File: config.mk
export PLATFORM = asap7
export DESIGN_NAME = dmem_arbiter_flat
export DESIGN_NICKNAME = d
export VERILOG_FILES = /design/src/rtl/dmem_arbiter_pkg.sv /design/src/rtl/dmem_arbiter_if.sv /design/src/rtl/dmem_arbiter_rr_arb2.sv /design/src/rtl/dmem_arbiter.sv /design/src/flat_wrapper.sv
export SDC_FILE = /design/constraint.sdc
export NUM_CORES = 1
export LEC_CHECK = 0
export ABC_CLOCK_PERIOD_IN_PS = 355
export BUFFER_PORTS_ARGS = -buffer_cell BUFx2_ASAP7_75t_R
export CAP_MARGIN = 20
export CORE_ASPECT_RATIO = 0.6
export CORE_MARGIN = 1.2
export CORE_UTILIZATION = 46
export CORNER = WC
export CTS_BUF_LIST = BUFx4_ASAP7_75t_R BUFx8_ASAP7_75t_R
export CTS_CLUSTER_SIZE = 14
export DETAILED_ROUTE_END_ITERATION = 7
export PLACE_DENSITY_LB_ADDON = 0.25
export SLEW_MARGIN = 20
export SYNTH_ARGS = -nofsm -noshare
export SYNTH_HDL_FRONTEND = slang
export SYNTH_SLANG_ARGS = --single-unit
File: constraint.sdc
# times in ps, capacitances in fF
create_clock -name clk -period 355 [get_ports clk]
set_input_delay 35.5 -clock clk [delete_from_list [all_inputs] [get_ports clk]]
set_output_delay 35.5 -clock clk [all_outputs]
set_load 1 [all_outputs]
File: src/rtl/dmem_arbiter_pkg.sv
// dmem_arbiter_pkg: shared constants for the dmem arbiter slice.
//   XLEN          - default data/address width
//   IDLE/ACCESS/WCHK - arbiter FSM encodings
//   EXC_*         - dmem exception codes, also used by dmem and trap logic
package dmem_arbiter_pkg;

   localparam int XLEN = 64;

   localparam logic [1:0] IDLE   = 2'd0;
   localparam logic [1:0] ACCESS = 2'd1;
   localparam logic [1:0] WCHK   = 2'd2;

   typedef enum logic [1:0] {
      S_IDLE   = IDLE,
      S_ACCESS = ACCESS,
      S_WCHK   = WCHK
   } state_t;

   localparam logic [3:0] EXC_LD_MISALIGN = 4'd4;
   localparam logic [3:0] EXC_LD_FAULT    = 4'd5;
   localparam logic [3:0] EXC_ST_MISALIGN = 4'd6;
   localparam logic [3:0] EXC_ST_FAULT    = 4'd7;

endpackage

File: src/rtl/dmem_arbiter_if.sv
// dmem_arbiter_if: requester-side and dmem-side signals of the arbiter.
//   requester: req, we, word_sel, addr, wdata -> gnt, rsp_*
//   dmem:      we_dmem, is_LOAD, dmem_word_sel, r_dmem_addr, w_dmem_data
//              <- dmem_data, dmem_exc_en, dmem_exc_code, dmem_exc_val
// slave = arbiter view, master = environment (requesters + dmem) view.
interface dmem_arbiter_if #(
   parameter int XLEN = dmem_arbiter_pkg::XLEN
);
   logic [1:0]        req;
   logic [1:0]        we;
   logic [15:0]       word_sel;
   logic [2*XLEN-1:0] addr;
   logic [2*XLEN-1:0] wdata;
   logic [1:0]        gnt;
   logic [1:0]        rsp_valid;
   logic [XLEN-1:0]   rsp_data;
   logic              rsp_exc_en;
   logic [3:0]        rsp_exc_code;
   logic [XLEN-1:0]   rsp_exc_val;
   logic              we_dmem;
   logic              is_LOAD;
   logic [7:0]        dmem_word_sel;
   logic [XLEN-1:0]   r_dmem_addr;
   logic [XLEN-1:0]   w_dmem_data;
   logic [XLEN-1:0]   dmem_data;
   logic              dmem_exc_en;
   logic [3:0]        dmem_exc_code;
   logic [XLEN-1:0]   dmem_exc_val;

   modport slave (
      input  req, we, word_sel, addr, wdata,
      input  dmem_data, dmem_exc_en, dmem_exc_code, dmem_exc_val,
      output gnt, rsp_valid, rsp_data, rsp_exc_en, rsp_exc_code, rsp_exc_val,
      output we_dmem, is_LOAD, dmem_word_sel, r_dmem_addr, w_dmem_data
   );

   modport master (
      output req, we, word_sel, addr, wdata,
      output dmem_data, dmem_exc_en, dmem_exc_code, dmem_exc_val,
      input  gnt, rsp_valid, rsp_data, rsp_exc_en, rsp_exc_code, rsp_exc_val,
      input  we_dmem, is_LOAD, dmem_word_sel, r_dmem_addr, w_dmem_data
   );

endinterface

File: src/rtl/dmem_arbiter_rr_arb2.sv
// rr_arb2: combinational 2-way picker.
//   req[1:0] - requests
//   last     - port granted most recently (1 = port 1)
//   mode     - 0 = round-robin, 1 = port 0 always wins a tie
//   gnt[1:0] - one-hot winner, 0 when nobody requests
module rr_arb2 (
   input  logic [1:0] req,
   input  logic       last,
   input  logic       mode,
   output logic [1:0] gnt
);

   always_comb begin
      gnt = req;
      if (req == 2'b11) begin
         gnt = (mode || last) ? 2'b01 : 2'b10;
      end
   end

endmodule

File: src/rtl/dmem_arbiter.sv
// dmem_arbiter: shares one dmem between port 0 (LSU) and port 1 (debug/DMA).
//   clk  - system clock
//   rst  - asynchronous active-low reset
//   bus  - requester handshake, response and dmem pins (slave modport)
// One transaction in flight; load response 2 cycles after gnt, store 3.
//
// state  | meaning
// IDLE   | arbitrate, latch winner fields on gnt
// ACCESS | dmem pins driven from latched fields; loads respond here
// WCHK   | store committed, collect dmem fault status and respond
module dmem_arbiter
   import dmem_arbiter_pkg::*;
#(
   parameter int XLEN      = dmem_arbiter_pkg::XLEN,
   parameter bit PRIO_MODE = 1'b0
) (
   input logic           clk,
   input logic           rst,
   dmem_arbiter_if.slave bus
);

   state_t            state, state_nxt;
   logic [1:0]        arb_gnt;
   logic              win;
   logic              last_grant;
   logic              owner;
   logic              lat_we;
   logic [7:0]        lat_sel;
   logic [XLEN-1:0]   lat_addr;
   logic [XLEN-1:0]   lat_wdata;
   logic [1:0]        rsp_valid_q;
   logic [XLEN-1:0]   rsp_data_q;
   logic              rsp_exc_en_q;
   logic [3:0]        rsp_exc_code_q;
   logic [XLEN-1:0]   rsp_exc_val_q;

   rr_arb2 u_arb (
      .req  (bus.req),
      .last (last_grant),
      .mode (PRIO_MODE),
      .gnt  (arb_gnt)
   );

   assign win = arb_gnt[1];

   always_ff @(posedge clk or negedge rst) begin
      if (!rst) state <= S_IDLE;
      else      state <= state_nxt;
   end

   // dmem pins decode straight from state so reset kills we_dmem immediately.
   always_comb begin
      state_nxt         = state;
      bus.gnt           = 2'b00;
      bus.we_dmem       = 1'b0;
      bus.is_LOAD       = 1'b0;
      bus.dmem_word_sel = '0;
      bus.r_dmem_addr   = '0;
      bus.w_dmem_data   = '0;
      case (state)
         S_IDLE: begin
            bus.gnt = arb_gnt;
            if (|arb_gnt) state_nxt = S_ACCESS;
         end
         S_ACCESS: begin
            bus.we_dmem       = lat_we;
            bus.is_LOAD       = !lat_we;
            bus.dmem_word_sel = lat_sel;
            bus.r_dmem_addr   = lat_addr;
            bus.w_dmem_data   = lat_wdata;
            state_nxt         = lat_we ? S_WCHK : S_IDLE;
         end
         S_WCHK:  state_nxt = S_IDLE;
         default: state_nxt = S_IDLE;
      endcase
   end

   always_ff @(posedge clk or negedge rst) begin
      if (!rst) begin
         last_grant     <= 1'b1;
         owner          <= 1'b0;
         lat_we         <= 1'b0;
         lat_sel        <= '0;
         lat_addr       <= '0;
         lat_wdata      <= '0;
         rsp_valid_q    <= 2'b00;
         rsp_data_q     <= '0;
         rsp_exc_en_q   <= 1'b0;
         rsp_exc_code_q <= '0;
         rsp_exc_val_q  <= '0;
      end else begin
         rsp_valid_q <= 2'b00;
         case (state)
            S_IDLE: begin
               if (|arb_gnt) begin
                  owner      <= win;
                  last_grant <= win;
                  lat_we     <= bus.we[win];
                  lat_sel    <= bus.word_sel[8*win +: 8];
                  lat_addr   <= bus.addr[XLEN*win +: XLEN];
                  lat_wdata  <= bus.wdata[XLEN*win +: XLEN];
               end
            end
            S_ACCESS: begin
               if (!lat_we) begin
                  rsp_data_q     <= bus.dmem_exc_en ? '0 : bus.dmem_data;
                  rsp_exc_en_q   <= bus.dmem_exc_en;
                  rsp_exc_code_q <= bus.dmem_exc_code;
                  rsp_exc_val_q  <= bus.dmem_exc_val;
                  rsp_valid_q    <= owner ? 2'b10 : 2'b01;
               end
            end
            S_WCHK: begin
               rsp_data_q     <= '0;
               rsp_exc_en_q   <= bus.dmem_exc_en;
               rsp_exc_code_q <= bus.dmem_exc_code;
               rsp_exc_val_q  <= bus.dmem_exc_val;
               rsp_valid_q    <= owner ? 2'b10 : 2'b01;
            end
            default: ;
         endcase
      end
   end

   assign bus.rsp_valid    = rsp_valid_q;
   assign bus.rsp_data     = rsp_data_q;
   assign bus.rsp_exc_en   = rsp_exc_en_q;
   assign bus.rsp_exc_code = rsp_exc_code_q;
   assign bus.rsp_exc_val  = rsp_exc_val_q;

endmodule

File: src/flat_wrapper.sv
// flat-port wrapper written by rule: the top's interface ports become plain ports
module dmem_arbiter_flat import dmem_arbiter_pkg::*;
#(
   parameter int XLEN      = dmem_arbiter_pkg::XLEN,
   parameter bit PRIO_MODE = 1'b0
)
  (clk, rst, bus_req, bus_we, bus_word_sel, bus_addr, bus_wdata, bus_dmem_data, bus_dmem_exc_en, bus_dmem_exc_code, bus_dmem_exc_val, bus_gnt, bus_rsp_valid, bus_rsp_data, bus_rsp_exc_en, bus_rsp_exc_code, bus_rsp_exc_val, bus_we_dmem, bus_is_LOAD, bus_dmem_word_sel, bus_r_dmem_addr, bus_w_dmem_data);
  dmem_arbiter_if #(.XLEN(XLEN)) bus_i ();
  input logic clk;
  input logic rst;
  input wire logic [$bits(bus_i.req)-1:0] bus_req;
  input wire logic [$bits(bus_i.we)-1:0] bus_we;
  input wire logic [$bits(bus_i.word_sel)-1:0] bus_word_sel;
  input wire logic [$bits(bus_i.addr)-1:0] bus_addr;
  input wire logic [$bits(bus_i.wdata)-1:0] bus_wdata;
  input wire logic [$bits(bus_i.dmem_data)-1:0] bus_dmem_data;
  input wire logic [$bits(bus_i.dmem_exc_en)-1:0] bus_dmem_exc_en;
  input wire logic [$bits(bus_i.dmem_exc_code)-1:0] bus_dmem_exc_code;
  input wire logic [$bits(bus_i.dmem_exc_val)-1:0] bus_dmem_exc_val;
  output wire logic [$bits(bus_i.gnt)-1:0] bus_gnt;
  output wire logic [$bits(bus_i.rsp_valid)-1:0] bus_rsp_valid;
  output wire logic [$bits(bus_i.rsp_data)-1:0] bus_rsp_data;
  output wire logic [$bits(bus_i.rsp_exc_en)-1:0] bus_rsp_exc_en;
  output wire logic [$bits(bus_i.rsp_exc_code)-1:0] bus_rsp_exc_code;
  output wire logic [$bits(bus_i.rsp_exc_val)-1:0] bus_rsp_exc_val;
  output wire logic [$bits(bus_i.we_dmem)-1:0] bus_we_dmem;
  output wire logic [$bits(bus_i.is_LOAD)-1:0] bus_is_LOAD;
  output wire logic [$bits(bus_i.dmem_word_sel)-1:0] bus_dmem_word_sel;
  output wire logic [$bits(bus_i.r_dmem_addr)-1:0] bus_r_dmem_addr;
  output wire logic [$bits(bus_i.w_dmem_data)-1:0] bus_w_dmem_data;
  assign bus_i.req = bus_req;
  assign bus_i.we = bus_we;
  assign bus_i.word_sel = bus_word_sel;
  assign bus_i.addr = bus_addr;
  assign bus_i.wdata = bus_wdata;
  assign bus_i.dmem_data = bus_dmem_data;
  assign bus_i.dmem_exc_en = bus_dmem_exc_en;
  assign bus_i.dmem_exc_code = bus_dmem_exc_code;
  assign bus_i.dmem_exc_val = bus_dmem_exc_val;
  assign bus_gnt = bus_i.gnt;
  assign bus_rsp_valid = bus_i.rsp_valid;
  assign bus_rsp_data = bus_i.rsp_data;
  assign bus_rsp_exc_en = bus_i.rsp_exc_en;
  assign bus_rsp_exc_code = bus_i.rsp_exc_code;
  assign bus_rsp_exc_val = bus_i.rsp_exc_val;
  assign bus_we_dmem = bus_i.we_dmem;
  assign bus_is_LOAD = bus_i.is_LOAD;
  assign bus_dmem_word_sel = bus_i.dmem_word_sel;
  assign bus_r_dmem_addr = bus_i.r_dmem_addr;
  assign bus_w_dmem_data = bus_i.w_dmem_data;
  dmem_arbiter #(.XLEN(XLEN), .PRIO_MODE(PRIO_MODE)) u_core (.clk(clk), .rst(rst), .bus(bus_i));
endmodule
File: asap7_excerpts/config.mk
# Excerpt of asap7/config.mk
# A value set with ?= is a default, which the design's own settings replace.
export DONT_USE_CELLS          = *x1p*_ASAP7* *xp*_ASAP7*
export DONT_USE_CELLS          += SDF* ICG*
export IO_PLACER_H             ?= M4
export IO_PLACER_V             ?= M5
export MIN_ROUTING_LAYER       ?= M2
export MIN_CLK_ROUTING_LAYER   ?= M4
export MAX_ROUTING_LAYER       ?= M7
File: asap7_excerpts/tech.lef
# Excerpt of asap7/lef/asap7_tech_1x_201209.lef
LAYER M2
  TYPE ROUTING ;
  DIRECTION HORIZONTAL ;
  WIDTH 0.018 ;
  PITCH 0.045 0.036 ;
END M2
LAYER M3
  TYPE ROUTING ;
  DIRECTION VERTICAL ;
  PITCH 0.036 ;
  WIDTH 0.018 ;
END M3
LAYER M4
  TYPE ROUTING ;
  DIRECTION HORIZONTAL ;
  PITCH 0.048 ;
  WIDTH 0.024 ;
END M4
LAYER M5
  TYPE ROUTING ;
  DIRECTION VERTICAL ;
  PITCH 0.048 ;
  WIDTH 0.024 ;
END M5
LAYER M6
  TYPE ROUTING ;
  DIRECTION HORIZONTAL ;
  PITCH 0.064 ;
  WIDTH 0.032 ;
END M6
LAYER M7
  TYPE ROUTING ;
  DIRECTION VERTICAL ;
  PITCH 0.064 ;
  WIDTH 0.032 ;
  TYPE ROUTING ;
  DIRECTION VERTICAL ;
END M7
# Excerpt of asap7/lef/asap7sc7p5t_28_R_1x_220121a.lef
SITE asap7sc7p5t
  CLASS CORE ;
  SIZE 0.054 BY 0.270 ;
END asap7sc7p5t
File: asap7_excerpts/setRC.tcl
# Excerpt of asap7/setRC.tcl
# kohm/um and fF/um, for estimates until the routed wires are extracted.
set_layer_rc -layer M2 -resistance 4.62311E-02 -capacitance 1.84542E-01
set_layer_rc -layer M3 -resistance 3.63251E-02 -capacitance 1.53955E-01
set_layer_rc -layer M4 -resistance 2.03083E-02 -capacitance 1.89434E-01
set_layer_rc -layer M5 -resistance 1.93005E-02 -capacitance 1.71593E-01
set_layer_rc -layer M6 -resistance 1.18619E-02 -capacitance 1.76146E-01
set_layer_rc -layer M7 -resistance 1.25311E-02 -capacitance 1.47030E-01
set_wire_rc -signal -resistance 3.23151E-02 -capacitance 1.73323E-01
set_wire_rc -clock -resistance 5.13971E-02 -capacitance 1.44549E-01
File: asap7_excerpts/cells.lib
/* Parts of the Liberty data used for synthesis and timing (excerpt, values as in the source).
   Cells: for some kinds of gate, the type with the most instances after synthesis of run 1. Some
   cells of the worst setup path after synthesis of run 1 are included. Some of that path's arcs
   have their delay table, with only the index points near the path's slews and loads. Of an arc's
   conditions, only those that set its delay on the path are kept. Further tables are examples, with
   their first few index points only. Units and nominal conditions, the same in each file, are given
   once. Other cells, attributes and tables are omitted. */
/* asap7/lib/NLDM/asap7sc7p5t_AO_RVT_SS_nldm_211120.lib.gz */
library (asap7sc7p5t_AO_RVT_SS_nldm_211120) {
  delay_model : table_lookup;
  capacitive_load_unit (1,ff);
  leakage_power_unit : "1pW";
  time_unit : "1ps";
  voltage_unit : "1V";
  nom_temperature : 100;
  nom_voltage : 0.63;
  operating_conditions (PVT_0P63V_100C) {
    process : 1;
    temperature : 100;
    voltage : 0.63;
  }
  lu_table_template (delay_template_7x7_x1) {
    variable_1 : input_net_transition;
    variable_2 : total_output_net_capacitance;
  }
  power_lut_template (power_template_7x7_x1) {
    variable_1 : input_transition_time;
    variable_2 : total_output_net_capacitance;
  }
  cell (AOI21x1_ASAP7_75t_R) {
    area : 0.11664;
    pin (Y) {
      direction : output;
      function : "(!A1 * !B) + (!A2 * !B)";
      timing () {
        related_pin : "B";
        timing_sense : negative_unate;
        timing_type : combinational;
        when : "(A1 * !A2)";
        cell_fall (delay_template_7x7_x1) {
          index_1 ("20, 40, 80, 160");
          index_2 ("0.36, 0.72, 1.44, 2.88");
          values ( \
            "12.3471, 14.2213, 17.3243, 22.6154", \
            "16.5252, 19.1656, 23.3249, 30.1635", \
            "22.3744, 25.931, 31.9735, 41.4654", \
            "30.7902, 35.6054, 43.9406, 56.9606" \
          );
        }
      }
    }
    pin (A1) {
      direction : input;
      capacitance : 1.02945;
    }
    pin (A2) {
      direction : input;
      capacitance : 0.885352;
    }
    pin (B) {
      direction : input;
      capacitance : 1.06635;
    }
  }
  cell (AOI22x1_ASAP7_75t_R) {
    area : 0.1458;
    leakage_power () {
      value : 2312.98;
    }
    pin (Y) {
      direction : output;
      function : "(!A1 * !B1) + (!A1 * !B2) + (!A2 * !B1) + (!A2 * !B2)";
      timing () {
        related_pin : "B1";
        timing_sense : negative_unate;
        timing_type : combinational;
        when : "(!A1 * A2 * B2)";
        cell_rise (delay_template_7x7_x1) {
          index_1 ("20, 40, 80");
          index_2 ("0.72, 1.44");
          values ( \
            "22.141, 26.7896", \
            "26.8379, 31.8662", \
            "33.1966, 39.2999" \
          );
        }
      }
      internal_power () {
        related_pin : "B2";
        when : "(!A1 * !A2 * B1)";
        rise_power (power_template_7x7_x1) {
          index_1 ("5, 10, 20");
          index_2 ("0.72, 1.44");
          values ( \
            "0.330199, 0.332361", \
            "0.325626, 0.328501", \
            "0.319947, 0.323122" \
          );
        }
      }
    }
    pin (A1) {
      direction : input;
      capacitance : 0.987656;
    }
    pin (A2) {
      direction : input;
      capacitance : 1.12209;
    }
    pin (B1) {
      direction : input;
      capacitance : 0.901128;
    }
    pin (B2) {
      direction : input;
      capacitance : 1.03835;
    }
  }
}
/* asap7/lib/NLDM/asap7sc7p5t_INVBUF_RVT_SS_nldm_220122.lib.gz */
library (asap7sc7p5t_INVBUF_RVT_SS_nldm_211120) {
  lu_table_template (delay_template_7x7_x1) {
    variable_1 : input_net_transition;
    variable_2 : total_output_net_capacitance;
  }
  cell (BUFx3_ASAP7_75t_R) {
    area : 0.08748;
    pin (Y) {
      direction : output;
      function : "A";
      timing () {
        related_pin : "A";
        timing_sense : positive_unate;
        timing_type : combinational;
        cell_rise (delay_template_7x7_x1) {
          index_1 ("10, 20, 40, 80");
          index_2 ("2.88, 5.76, 11.52, 23.04");
          values ( \
            "27.1437, 33.8478, 46.5008, 71.3093", \
            "30.8771, 37.5719, 50.2205, 75.0318", \
            "37.6256, 44.2903, 56.9299, 81.7746", \
            "47.4832, 54.324, 67.0602, 91.8163" \
          );
        }
      }
    }
    pin (A) {
      direction : input;
      capacitance : 0.587707;
    }
  }
  cell (INVx1_ASAP7_75t_R) {
    area : 0.04374;
    leakage_power () {
      value : 707.158;
    }
    pin (Y) {
      direction : output;
      function : "!A";
    }
    pin (A) {
      direction : input;
      capacitance : 0.578766;
    }
  }
}
/* asap7/lib/NLDM/asap7sc7p5t_OA_RVT_SS_nldm_211120.lib.gz */
library (asap7sc7p5t_OA_RVT_SS_nldm_211120) {
  lu_table_template (delay_template_7x7_x1) {
    variable_1 : input_net_transition;
    variable_2 : total_output_net_capacitance;
  }
  cell (OAI21x1_ASAP7_75t_R) {
    area : 0.11664;
    pin (Y) {
      direction : output;
      function : "(!A1 * !A2) + (!B)";
      timing () {
        related_pin : "B";
        timing_sense : negative_unate;
        timing_type : combinational;
        when : "(!A1 * A2)";
        cell_rise (delay_template_7x7_x1) {
          index_1 ("5, 10, 20");
          index_2 ("0.72, 1.44, 2.88");
          values ( \
            "8.19309, 10.6471, 15.4318", \
            "10.0021, 12.4443, 17.2734", \
            "13.127, 16.0985, 20.9088" \
          );
        }
      }
    }
    pin (A1) {
      direction : input;
      capacitance : 1.02824;
    }
    pin (A2) {
      direction : input;
      capacitance : 0.874367;
    }
    pin (B) {
      direction : input;
      capacitance : 1.16756;
    }
  }
}
/* asap7/lib/NLDM/asap7sc7p5t_SEQ_RVT_SS_nldm_220123.lib */
library (asap7sc7p5t_SEQ_RVT_SS_nldm_220123) {
  lu_table_template (delay_template_7x7) {
    variable_1 : input_net_transition;
    variable_2 : total_output_net_capacitance;
  }
  power_lut_template (passive_power_template_7x1) {
    variable_1 : input_transition_time;
  }
  cell (DFFASRHQNx1_ASAP7_75t_R) {
    area : 0.37908;
    leakage_power () {
      value : 4004.39;
    }
    pin (QN) {
      direction : output;
      function : "IQN";
      timing () {
        related_pin : "CLK";
        timing_sense : non_unate;
        timing_type : rising_edge;
        cell_fall (delay_template_7x7) {
          index_1 ("5, 10, 20");
          index_2 ("2.88, 5.76");
          values ( \
            "103.894, 124.444", \
            "105.75, 126.286", \
            "109.433, 129.978" \
          );
        }
      }
    }
    pin (CLK) {
      direction : input;
      capacitance : 0.433982;
      internal_power () {
        when : "(!D * !RESETN * !SETN * !QN)";
        rise_power (passive_power_template_7x1) {
          index_1 ("5, 10, 20");
          values ( \
            "0.212268, 0.210696, 0.208206" \
          );
        }
      }
    }
    pin (D) {
      direction : input;
      capacitance : 0.527811;
    }
    pin (RESETN) {
      direction : input;
      capacitance : 0.704025;
    }
    pin (SETN) {
      direction : input;
      capacitance : 1.02641;
    }
    ff (IQN,IQNN) {
      clear : "!SETN";
      clocked_on : "CLK";
      next_state : "!D";
      preset : "!RESETN";
    }
  }
}
/* asap7/lib/NLDM/asap7sc7p5t_SIMPLE_RVT_SS_nldm_211120.lib.gz */
library (asap7sc7p5t_SIMPLE_RVT_SS_nldm_211120) {
  lu_table_template (delay_template_7x7_x1) {
    variable_1 : input_net_transition;
    variable_2 : total_output_net_capacitance;
  }
  cell (AND2x2_ASAP7_75t_R) {
    area : 0.08748;
    pin (Y) {
      direction : output;
      function : "(A * B)";
      timing () {
        related_pin : "A";
        timing_sense : positive_unate;
        timing_type : combinational;
        cell_fall (delay_template_7x7_x1) {
          index_1 ("40, 80, 160");
          index_2 ("1.44, 2.88");
          values ( \
            "42.3114, 47.0452", \
            "54.4402, 59.4088", \
            "70.7507, 76.2048" \
          );
        }
      }
    }
    pin (A) {
      direction : input;
      capacitance : 0.447496;
    }
    pin (B) {
      direction : input;
      capacitance : 0.490388;
    }
  }
  cell (NAND2x1_ASAP7_75t_R) {
    area : 0.08748;
    leakage_power () {
      value : 1019.9;
    }
    pin (Y) {
      direction : output;
      function : "(!A) + (!B)";
    }
    pin (A) {
      direction : input;
      capacitance : 0.924899;
    }
    pin (B) {
      direction : input;
      capacitance : 0.924444;
    }
  }
  cell (NOR2x1_ASAP7_75t_R) {
    area : 0.08748;
    leakage_power () {
      value : 1352.53;
    }
    pin (Y) {
      direction : output;
      function : "(!A * !B)";
    }
    pin (A) {
      direction : input;
      capacitance : 0.940205;
    }
    pin (B) {
      direction : input;
      capacitance : 0.955654;
    }
  }
}
# Word level (Yosys, flattened, before mapping)
# Index checks and enable logic that the tools add are counted.
dict set report classes {
  order_cmp 1
  n_eq_ne 5
  n_shift 3
  n_mux 25
  reduce_logical 6
}
# cell n
set op_table {}
lappend op_table {{$mux W64} 5}
lappend op_table {{$pmux W64 S2} 2}
lappend op_table {{$shiftx A128 B8 Y64} 2}
lappend op_table {{$shiftx A16 B5 Y8} 1}
lappend op_table {{$mux W2} 7}
lappend op_table {{$mux W8} 1}
lappend op_table {{$pmux W2 S2} 2}
lappend op_table {{$pmux W4 S2} 1}
lappend op_table {{$mux W1} 5}
lappend op_table {{$eq A2 B2 Y1 const B} 2}
lappend op_table {{$mux W4} 1}
lappend op_table {{$reduce_and A2 Y1} 2}
lappend op_table {{$eq A2 B1 Y1 const B} 1}
lappend op_table {{$logic_not A2 Y1} 1}
lappend op_table {{$lt A1 B2 Y1 const B} 1}
lappend op_table {{$ne A2 B1 Y1 const B} 1}
lappend op_table {{$ne A2 B2 Y1 const B} 1}
lappend op_table {{$pmux W1 S2} 1}
lappend op_table {{$reduce_bool A2 Y1} 1}
lappend op_table {{$reduce_or A2 Y1} 1}
lappend op_table {{$logic_not A1 Y1} 1}
dict set report totals {
  ff_bits 276
}

# Depth between registers and ports, before layout
# Gate-level depths: netlist of run 1.
dict set report logic_depth {
  ltp_word 5
  mapped_depth 7
  ltp_nobuf 4
}

# By module
# A second synthesis of run 1 with hierarchy kept.
dict set report hier_totals {
  cells_unflattened 1696
  hier_area_um2 236.181
}
# mod n_inst cells_each area_per_inst_um2 seq_area_each_um2
set by_module_without_submodules {}
lappend by_module_without_submodules {dmem_arbiter 1 1692 235.832 104.626}
lappend by_module_without_submodules {rr_arb2 1 4 0.350 0.000}

# Least setup slack after synthesis of run 1
# OpenSTA, ideal clock, no wires.
dict set report synth_timing {
  kind {register -> register}
  from {reg u_core.state[1]}
  to {reg u_core.lat_wdata[28]}
  setup_time_ps 39.6
  arrival_time_ps 341.8
  slack_ps -26.4
  path_stages_with_launch 8
  path_buffers 3
  period_less_slack_ps 381.4
  cell_sequence {DFFASRHQNx1 -> AND2x2 -> OAI21x1 -> BUFx3 -> BUFx3 -> BUFx3 -> AOI21x1 -> AOI22x1}
}
dict set report synth_via {
  elab_chain_len 2
}
# element line_no
set synth_lines {}
lappend synth_lines {{start: declaration} dmem_arbiter.sv:22} ;# state_t state, state_nxt;
lappend synth_lines {{start signal: assignment} dmem_arbiter.sv:48} ;# else state <= state_nxt;
lappend synth_lines {{$logic_not A2 Y1} dmem_arbiter.sv:93} ;# case (state)
lappend synth_lines {{$reduce_and A2 Y1 (no line)} n/a}
lappend synth_lines {{end signal: assignment} dmem_arbiter.sv:101} ;# lat_wdata <= bus.wdata[XLEN*win +: XLEN];
lappend synth_lines {{end: declaration} dmem_arbiter.sv:30} ;# logic [XLEN-1:0] lat_wdata;
# Every way passes these cells.
# A chain may end at the register's enable or synchronous reset.

# Worst setup path after layout of run 1
dict set report layout_timing {
  from {reg u_core.state[0]}
  to {out bus_w_dmem_data[22]}
}
dict set report layout_via {
  elab_chain_len 2
}
# element line_no
set layout_lines {}
lappend layout_lines {{$eq A2 B1 Y1} dmem_arbiter.sv:60} ;# case (state)
lappend layout_lines {{$mux W64} dmem_arbiter.sv:60}
lappend layout_lines {{end: declaration} flat_wrapper.sv:30} ;# output wire logic [$bits(bus_i.w_dmem_data)-1:0] bus_w_dmem_data;
# Every way passes these cells.

# Use of the excerpt's cells after synthesis of run 1
# cell_type n total_area_um2
set synth_cells_by_type {}
lappend synth_cells_by_type {DFFASRHQNx1 276 104.626}
lappend synth_cells_by_type {NAND2x1 140 12.247}
lappend synth_cells_by_type {NOR2x1 140 12.247}
lappend synth_cells_by_type {INVx1 140 6.124}
lappend synth_cells_by_type {AOI22x1 137 19.975}
lappend synth_cells_by_type {AOI21x1 137 15.980}
lappend synth_cells_by_type {BUFx3 43 3.762}
lappend synth_cells_by_type {AND2x2 3 0.262}
lappend synth_cells_by_type {OAI21x1 2 0.233}
lappend synth_cells_by_type {{types not in the excerpt (13)} 289 29.437}
lappend synth_cells_by_type {total 1307 204.893}

# Worst setup path after synthesis of run 1, arc by arc
# OpenSTA, ideal clock, no wires.
dict set report synth_path_start {
  kind {register -> register}
  launch_clock_arrival_ps 0.0
}
# cell_type arc edges input_slew_ps load_fF arc_delay_ps out_arrival_ps
set synth_arcs {}
lappend synth_arcs {DFFASRHQNx1 CLK->QN rise->fall 0.0 3.76 108.3 108.3}
lappend synth_arcs {AND2x2 A->Y fall->fall 68.3 1.60 51.5 159.8}
lappend synth_arcs {OAI21x1 B->Y fall->rise 18.1 0.59 12.0 171.8}
lappend synth_arcs {BUFx3 A->Y rise->rise 20.3 3.64 32.7 204.5}
lappend synth_arcs {BUFx3 A->Y rise->rise 23.7 5.88 39.1 243.6}
lappend synth_arcs {BUFx3 A->Y rise->rise 34.0 10.57 52.8 296.4}
lappend synth_arcs {AOI21x1 B->Y rise->fall 55.9 0.90 23.1 319.5}
lappend synth_arcs {AOI22x1 B1->Y fall->rise 26.0 0.53 22.3 341.8}
dict set report synth_capture {
  arrival_time_ps 341.8
  t_required_ps 315.4
  slack_ps -26.4
}

==> results of run 1 <==
state kept, by name, summed over array words and instances, names as in the netlist:
signal,count
u_core.state,2
u_core.lat_addr,64
u_core.bus.rsp_data,64
u_core.lat_we,1
u_core.bus.rsp_valid,2
u_core.bus.rsp_exc_code,4
u_core.owner,1
u_core.bus.rsp_exc_val,64
u_core.bus.rsp_exc_en,1
u_core.last_grant,1
u_core.lat_wdata,64
u_core.lat_sel,8
worst register-to-register path, stage by stage (launching register included):
cell and delay, ps:
DFFASRHQNx1 108, BUFx2 50, AND3x1 30, BUFx6f 31
BUFx12f 29, NOR2x2 33, BUFx2 44, BUFx12f 33
AO21x1 51
power by group through the flow:
stage	Sequential, mW	Combinational [mW]	Clock (mW)
after global placement	1.40	2.16	0
after global routing	1.49	3.18	0.635
final	1.48	3.11	0.622
after detailed placement	1.41	2.18	0
after CTS	1.43	2.74	0.595
after floorplan	1.38	1.55	0
metal layers:
| layer | track usage, % | vias to the layer above |
|---|---|---|
| M1 | - | 8417 |
| M2 | 33.0 | 13600 |
| M3 | 35.7 | 3950 |
| M4 | 6.28 | 981 |
| M5 | 7.48 | 24 |
| M6 | 0 | 6 |
| M7 | 0 | - |
placed cells by master, fill, tap and decap left out, drive strengths merged:
master / count
AO21: 77
NAND2: 140
AOI21: 137
TIEHI: 276
INV: 146
AND2: 3
AND5: 7
AO22: 57
OAI22: 1
AND3: 2
OA21: 70
DFFASRHQN: 276
AND4: 1
BUF: 2007
OAI21: 2
AOI22: 137
NOR2: 143
what timing repair did:
| action | in CTS | in global routing |
|---|---|---|
| hold endpoints to repair | 319 | 217 |
| pin swaps | 9 | 1 |
| gates cloned | 24 | 3 |
| endpoints found under the setup margin | 413 | 414 |
| hold buffers | 506 | 597 |
| setup buffers | 25 | 4 |
path summary, 6_finish.rpt:
path	startpoint	end	cells past startpoint
setup / recovery	u_core.state[0]	bus_w_dmem_data[22]	7
hold / removal	bus_addr[37]	u_core.lat_addr[37]	5
setup reg to reg	u_core.state[1]	u_core.bus.rsp_exc_val[45]	8
hold reg to reg	u_core.owner	u_core.bus.rsp_valid[1]	1
max in group asynchronous	rst	u_core.last_grant	4
min in group asynchronous	rst	u_core.lat_sel[2]	4
area by class of cell:
class                      count  area (sq um)
timing repair buffer        1957           159
sequential                   276           105
fill                        1092          48.0
multi-input combinational    777          90.5
inverter                     140          6.14
clock buffer                  50          7.95
tie                          276          12.1
clock inverter                 6         0.365
tap                          148          4.32
kinds of logic (layout without fill, tap and decap cells):
| kind of cell | Yosys count | in the layout | synth area share [%] |
|---|---|---|---|
| AO/OA/AOI/OAI | 481 | 481 | 28.5 |
| AND/OR/NAND/NOR | 295 | 296 | 12.8 |
| flip-flops | 276 | 276 | 51.1 |
| buffers and inverters | 254 | 2153 | 7.66 |
| other | 1 | 276 | 0.0213 |
==> results.json, run 1 <==
{
  "status": "finished, violations left",
  "violations": "negative setup slack",
  "placed_cells": 2418,
  "gp_congestion": 0.599,
  "ant_nets": 0,
  "nets": 3870,
  "initial_core_util_pct": 47.4,
  "p_int_mw": 3.05,
  "grt_max_degree": 49,
  "slowest_delay_ps": 101,
  "path_delay_family": "buffers and inverters",
  "num_vias": 26900,
  "pwr-share-seq_pct": 28.4,
  "tightest_slew_ps": 150,
  "rsz0062_at_grt": "true",
  "ys.flop_type": "DFFASRHQNx1",
  "io_buffer_count": 685,
  "syn_area_per_cell_sq_um": 0.157,
  "timing.hold.ws_ps": 3.21,
  "crit_required_ps": 320,
  "die_h_um": 18.7,
  "pin_count": 686,
  "ys_types": 22,
  "maxCapViolations": 0,
  "dpl.hpwl_um": 5230,
  "diodes": 0,
  "p_sw_mw": 2.17,
  "slew_headroom_pct": 53.1,
  "coreArea_sq_um": 433,
  "die_w_um": 29.6,
  "synth_most_common_cell": "DFFASRHQNx1",
  "hold_path_class": "in2reg",
  "clockPowerShare_pct": 11.9,
  "fmax_ghz": 2.12,
  "swShare_pct": 41.5,
  "routed.top_layer": "M7",
  "synth-async-reset-ratio_pct": 100,
  "final.period_utilization_pct": 133,
  "cts.sinks": 276,
  "yosysSeqAreaShare_pct": 51.1,
  "setup_ws_ps": -117,
  "rows": 59,
  "path_common_cell": "BUFx12f",
  "h-tree-depth": 1,
  "area_growth_pct": 87.7,
  "finalMaxSlewViolations": 0,
  "final_core_util_pct": 88.9,
  "m4_length_um": 1850,
  "crit_path_max_fanout": 9,
  "dr.first_iter.drc_count": 675,
  "grt_usage_pct": 16.8,
  "endpoint_kind": "primary output",
  "yosysWarnings": 1,
  "p_comb_share_pct": 59.7,
  "clock_latency_ps": 125,
  "ir_drop_v": 0.00988,
  "slowest_stage": "DFFASRHQNx1",
  "crit_buf_inv": 5,
  "cts_root_buf": "BUFx8",
  "routedWlPerCell_um": 3.06,
  "cts_buffer_depth": 3,
  "wl_m2_um": 2570,
  "crit_chain": "INVx2 > NAND2x2 > BUFx12f > BUFx6f > BUFx12f > NOR2x1 > BUFx3",
  "cts_tree": "done",
  "rrSetupSlack_ps": -86,
  "routed_wl_um": 11100,
  "dieArea_sq_um": 556,
  "mappedNetlistArea_sq_um": 205,
  "grt_pass1_vias": 20100,
  "critPathArrivalTime_ps": 437,
  "clock_skew_ps": 7.99,
  "detail_route.vias_per_cell": 7.42,
  "timing.setup.tns_ps": -31626,
  "drc": 0,
  "final_area_sq_um": 385,
  "yosysTopAreaCellShare_pct": 51.1,
  "final_hold_viol_count": 0,
  "wl_m3_um": 5540,
  "overflow": 0,
  "cts_made_buffers": 31,
  "first_pass_iters": 4,
  "synthTopCellsByCount": "DFFASRHQNx1, INVx1, NAND2x1, NOR2x1",
  "drive_gt1_share_pct": 64.4,
  "finalSetupViolCount": 414,
  "synthTopCellsByArea": "DFFASRHQNx1, AOI22x1, AOI21x1, NAND2x1, NOR2x1",
  "pre_cts_ws_ps": -43.8,
  "grt_pass1_wl_um": 11700,
  "place_area_sq_um": 275,
  "clk_pin_slew_worst_paths_ps": 26,
  "crit_type": "reg2out",
  "finalPower_mw": 5.22,
  "critPathLaunchType": "register",
  "pwr_density_cell_mw_per_mm2": 13600,
  "synth_top_cell_by_area": "DFFASRHQNx1",
  "ys_ff_latch": 276,
  "period_minus_slack_ps": 472,
  "p_leak_nw": 4430,
  "layoutNonFillerInstCount": 3630,
  "syn_inst": 1307
}
Note: power is estimated with default switching activity, not from simulation.
==> run 2: changes to the inputs <==
--- a/config.mk
+++ b/config.mk
@@ -20,3 +20,4 @@
 export SYNTH_ARGS = -nofsm -noshare
 export SYNTH_HDL_FRONTEND = slang
 export SYNTH_SLANG_ARGS = --single-unit
+export TNS_END_PERCENT = 20
==> results.json, run 2 (synthesis gave the netlist of run 1 again) <==
{
  "clock_skew_ps": 7.37,
  "setup_ws_ps": -116,
  "status": "finished, violations left",
  "grt_usage_pct": 15.3,
  "die_w_um": 29.6,
  "pin_count": 686,
  "final_common_cell": "BUFx2",
  "routedWlPerCell_um": 2.70,
  "m4_length_um": 1310,
  "hold_path_class": "in2reg",
  "rows": 59,
  "ir_drop_v": 0.00832,
  "io_buffer_count": 685,
  "detail_route.vias_per_cell": 7.06,
  "critPathArrivalTime_ps": 435,
  "ant_nets": 0,
  "die_h_um": 18.7,
  "gp_congestion": 0.600,
  "critPathLaunch": "u_core.state[1]",
  "grt_max_degree": 59,
  "drc": 0,
  "wl_m2_um": 2290,
  "pwr_density_cell_mw_per_mm2": 13400,
  "timing.setup.tns_ps": -21797,
  "initial_core_util_pct": 47.4,
  "diodes": 0,
  "rsz0062_at_grt": "true",
  "cts_tree": "done",
  "wl_m3_um": 4590,
  "dpl.hpwl_um": 5230,
  "nets": 3581,
  "finalPower_mw": 4.76,
  "clk_pin_slew_worst_paths_ps": 24,
  "violations": "negative setup slack",
  "dr.first_iter.drc_count": 546,
  "clock_latency_ps": 116,
  "finalSetupViolCount": 405,
  "area_growth_pct": 73.1,
  "endpoint_kind": "primary output",
  "finalMaxSlewViolations": 0,
  "fmax_ghz": 2.12,
  "first_pass_iters": 4,
  "slew_headroom_pct": 38.4,
  "tightest_slew_ps": 197,
  "p_leak_nw": 3880,
  "num_vias": 23600,
  "cts_made_buffers": 34,
  "cts_buffer_depth": 3,
  "crit_path_max_fanout": 8,
  "h-tree-depth": 2,
  "drive_gt1_share_pct": 59.1,
  "period_minus_slack_ps": 471,
  "cts_root_buf": "BUFx8",
  "dieArea_sq_um": 556,
  "critPathLaunchType": "register",
  "maxCapViolations": 0,
  "min-delay-start": "bus_dmem_data[3]",
  "grt_pass1_wl_um": 10800,
  "layout.cells.most_common_list": "BUFx2, DFFASRHQNx1, TIEHIx1, INVx1, NAND2x1",
  "crit_required_ps": 320,
  "coreArea_sq_um": 433,
  "routed_wl_um": 9040,
  "final_hold_viol_count": 0,
  "rr_startpoint": "u_core.state[1]",
  "cts.sinks": 276,
  "overflow": 0,
  "crit_type": "reg2out",
  "grt_pass1_vias": 19400,
  "final.period_utilization_pct": 133
}
[run 2: cell types whose count changed in the layout (fill, tap and decap cells not counted), moves of 5 or more]
cell     before   now
BUFx10        0     7
BUFx12f      46    16
BUFx2      1695  1462
BUFx3       139   124
BUFx4f        5     0
BUFx6f       64    50
BUFx8        41    47
NOR2x1       43   103
NOR2x2      100    39
[run 2: stage by stage]
step	util, %	area [sq um]	cells	setup slack, ps	hold WS, ps
floorplan	-	218	1582	-15.4	-7.34
finish	82.0	355	3342	-116	4.72
detailed placement	63.2	274	2410	-32.6	64.7
global placement	63.2	274	2410	-32.2	65.1
CTS	74.8	324	2977	-111	-48.5
global route	82.0	355	3342	-130	0.402
[run 2: repair_timing]
item	CTS	global route
hold buffers	498	359
hold endpoints to repair	329	205
pin swaps	12	6
gates cloned	3	6
endpoints found under the setup margin	412	412
setup buffers	6	0
[run 2: metal layers]
metal / vias up / GRT usage (%) / share of wire (%)
M3: 2831 / 31.4 / 51
M5: 4 / 7.92 / 9.3
M6: 2 / 0 / 0.044
M1: 7839 / - / -
M4: 748 / 6.08 / 15
M2: 12200 / 30.3 / 25
M7: - / 0 / 0.044
[run 2: layout make-up]
type | count | area (sq um)
tap | 148 | 4.32
timing repair buffer | 1666 | 131
inverter | 140 | 6.14
clock inverter | 2 | 0.131
sequential | 276 | 105
clock buffer | 58 | 9.20
multi-input combinational | 776 | 86.9
tie | 276 | 12.1
fill | 1399 | 78.1
[run 2: worst paths after layout]
| check | endpoint | slack (ps) | depth (start not counted) |
|---|---|---|---|
| setup / recovery | bus_dmem_word_sel[2] | -116 | 6 |
| hold / removal | u_core.bus.rsp_data[3] | 5 | 4 |
| setup reg to reg | u_core.lat_wdata[62] | -47 | 7 |
| hold reg to reg | u_core.bus.rsp_valid[1] | 86 | 1 |
| max in group asynchronous | u_core.last_grant | 203 | 4 |
| min in group asynchronous | u_core.bus.rsp_data[39] | 22 | 4 |
[run 2: where the power goes]
part           internal [mW]  switching, mW
combinational           1.28           1.37
clock                  0.386          0.273
sequential              1.18          0.250
total                   2.85           1.90
[run 2: worst max-delay path: stages, from the launching register on]
cell and delay (ps):
DFFASRHQNx1 100, BUFx6f 38, NAND2x2 37, BUFx12f 46, BUFx6f 37, NOR2x1 20
BUFx3 34
==> run 3: changes to the inputs <==
--- a/config.mk
+++ b/config.mk
@@ -5,17 +5,17 @@
 export SDC_FILE = /design/constraint.sdc
 export NUM_CORES = 1
 export LEC_CHECK = 0
-export ABC_CLOCK_PERIOD_IN_PS = 355
+export ABC_CLOCK_PERIOD_IN_PS = 600
 export BUFFER_PORTS_ARGS = -buffer_cell BUFx2_ASAP7_75t_R
 export CAP_MARGIN = 20
-export CORE_ASPECT_RATIO = 0.6
-export CORE_MARGIN = 1.2
-export CORE_UTILIZATION = 46
+export CORE_AREA = 1.2 1.2 22.4 22.6
 export CORNER = WC
 export CTS_BUF_LIST = BUFx4_ASAP7_75t_R BUFx8_ASAP7_75t_R
 export CTS_CLUSTER_SIZE = 14
 export DETAILED_ROUTE_END_ITERATION = 7
+export DIE_AREA = 0 0 23.6 23.8
 export PLACE_DENSITY_LB_ADDON = 0.25
+export RECOVER_POWER = 25
 export SLEW_MARGIN = 20
 export SYNTH_ARGS = -nofsm -noshare
 export SYNTH_HDL_FRONTEND = slang
==> constraint.sdc (replaced) <==
# times in ps, capacitances in fF
create_clock -name clk -period 600 [get_ports clk]
set_input_delay 60 -clock clk [delete_from_list [all_inputs] [get_ports clk]]
set_output_delay 60 -clock clk [all_outputs]
set_load 1 [all_outputs]
==> results.json, run 3 (synthesis gave the netlist of run 1 again) <==
{
  "ant_nets": 0,
  "final.period_utilization_pct": 98.1,
  "slowest_delay_ps": 96,
  "setup_ws_ps": 11.4,
  "drc": 0,
  "violations": "negative hold slack, max-slew violations",
  "diodes": 0,
  "cts_made_buffers": 37,
  "clk_pin_slew_worst_paths_ps": 23,
  "detail_route.vias_per_cell": 6.88,
  "p_leak_nw": 3740,
  "slowest_stage": "DFFASRHQNx1",
  "final_hold_viol_count": 31,
  "pwr_density_cell_mw_per_mm2": 7930,
  "crit_chain": "INVx3 > NAND2x1 > BUFx6f > BUFx12f > NOR2x1 > BUFx2",
  "maxCapViolations": 0,
  "num_vias": 24000,
  "first_pass_iters": 6,
  "slew_headroom_pct": -65.8,
  "dr.first_iter.drc_count": 642,
  "p_int_mw": 1.68,
  "cts_tree": "done",
  "clock_latency_ps": 146,
  "clockPowerShare_pct": 12.7,
  "path_depth": 6,
  "crit_buf_inv": 4,
  "dieArea_sq_um": 562,
  "p_comb_share_pct": 57.3,
  "crit_required_ps": 540,
  "pin_count": 686,
  "h-tree-depth": 2,
  "tightest_slew_ps": 530,
  "overflow": 0,
  "cts_buffer_depth": 3,
  "finalMaxSlewViolations": 260,
  "rr_startpoint": "u_core.state[1]",
  "drive_gt1_share_pct": 59.7,
  "ir_drop_v": 0.00433,
  "grt_usage_pct": 14.8,
  "dpl.hpwl_um": 4990,
  "rrSetupSlack_ps": 29,
  "min-delay-start": "bus_addr[14]",
  "rows": 78,
  "swShare_pct": 40.1,
  "crit_path_max_fanout": 35,
  "p_sw_mw": 1.13,
  "path_delay_family": "buffers and inverters",
  "routed_wl_um": 8990,
  "hold_path_class": "in2reg",
  "die_w_um": 23.6,
  "grt_pass1_vias": 18400,
  "cts_root_buf": "BUFx4",
  "timing.hold.ws_ps": -21.3,
  "pre_cts_ws_ps": 107,
  "finalSetupViolCount": 0,
  "cts.sinks": 276,
  "hold_end": "u_core.lat_addr[14]",
  "die_h_um": 23.8,
  "timing.rr.end": "u_core.lat_addr[52]",
  "grt_pass1_wl_um": 10500,
  "pwr-share-seq_pct": 30.0,
  "period_minus_slack_ps": 589,
  "area_growth_pct": 72.8,
  "io_buffer_count": 685,
  "layout.cells.most_common_list": "BUFx2, DFFASRHQNx1, TIEHIx1, NAND2x1, NOR2x1",
  "nets": 3725,
  "r2r_cells": 9,
  "endpoint_kind": "primary output",
  "coreArea_sq_um": 445,
  "crit_type": "reg2out",
  "final_common_cell": "BUFx2",
  "clock_skew_ps": 11.3,
  "critPathArrivalTime_ps": 529,
  "status": "finished, violations left",
  "routedWlPerCell_um": 2.58,
  "initial_core_util_pct": 46.1,
  "hold_depth": 4,
  "grt_max_degree": 81,
  "gp_congestion": 0.577,
  "critPathLaunchType": "register",
  "fmax_ghz": 1.70
}
==> run 3: power by group through the flow <==
stage	clock network, mW	registers, mW	logic, mW
2_1_floorplan	0	0.817	0.883
3_3_place_gp	0	0.833	1.20
5_1_grt	0.370	0.849	1.66
3_5_place_dp	0	0.836	1.21
6_report	0.357	0.844	1.61
4_1_cts	0.351	0.826	1.40
==> run 3: per-stage QoR <==
stage / util, % / power [mW] / cells / setup TNS [ps] / instance area [sq um]
6_report: 79.6 / 2.81 / 3487 / 0 / 354
5_1_grt: 79.6 / 2.88 / 3487 / -12.5 / 354
4_1_cts: 70.0 / 2.57 / 2901 / -1.19 / 311
3_5_place_dp: 60.1 / 2.05 / 2358 / 0 / 267
3_3_place_gp: 60.1 / 2.03 / 2358 / 0 / 267
2_1_floorplan: - / 1.70 / 1582 / 0 / 217
==> run 3: worst max-delay path by stage <==
stage                                             to            start
after floorplan                  bus_r_dmem_addr[10]  u_core.state[1]
after global placement           bus_w_dmem_data[47]  u_core.state[1]
after detailed placement  u_core.bus.rsp_exc_val[47]  u_core.state[0]
after CTS                         bus_r_dmem_addr[9]  u_core.state[0]
after global routing            bus_dmem_word_sel[1]  u_core.state[0]
final                           bus_dmem_word_sel[1]  u_core.state[0]
==> run 3: area by class of cell <==
type	instances	area (sq um)
tie	276	12.1
timing repair buffer	1807	134
clock inverter	4	0.292
clock buffer	52	8.00
tap	156	4.55
sequential	276	105
fill	1489	90.6
multi-input combinational	776	84.5
inverter	140	6.15
==> run 3: worst min-delay path: stages <==
cell	delay, ps
BUFx2	24
NAND2x1	19
AOI22x1	16
BUFx2	29
==> run 3: repair_timing <==
action / 4_1_cts / 5_1_grt
hold endpoints to repair: 338 / 214
endpoints found under the setup margin: 126 / 124
hold buffers: 485 / 583
setup buffers: 2 / 1
==> run 3: metal layers <==
| metal | routed length [um] | vias up | part of all wire [%] | global-route usage [%] |
|---|---|---|---|---|
| M5 | 629 | 2 | 7.0 | 6.75 |
| M2 | 2240 | 12300 | 25 | 29.2 |
| M7 | 0 | - | 0 | 0 |
| M3 | 4370 | 3070 | 49 | 27.9 |
| M1 | - | 8120 | - | - |
| M4 | 1750 | 515 | 19 | 9.94 |
| M6 | 0 | 0 | 0 | 0 |
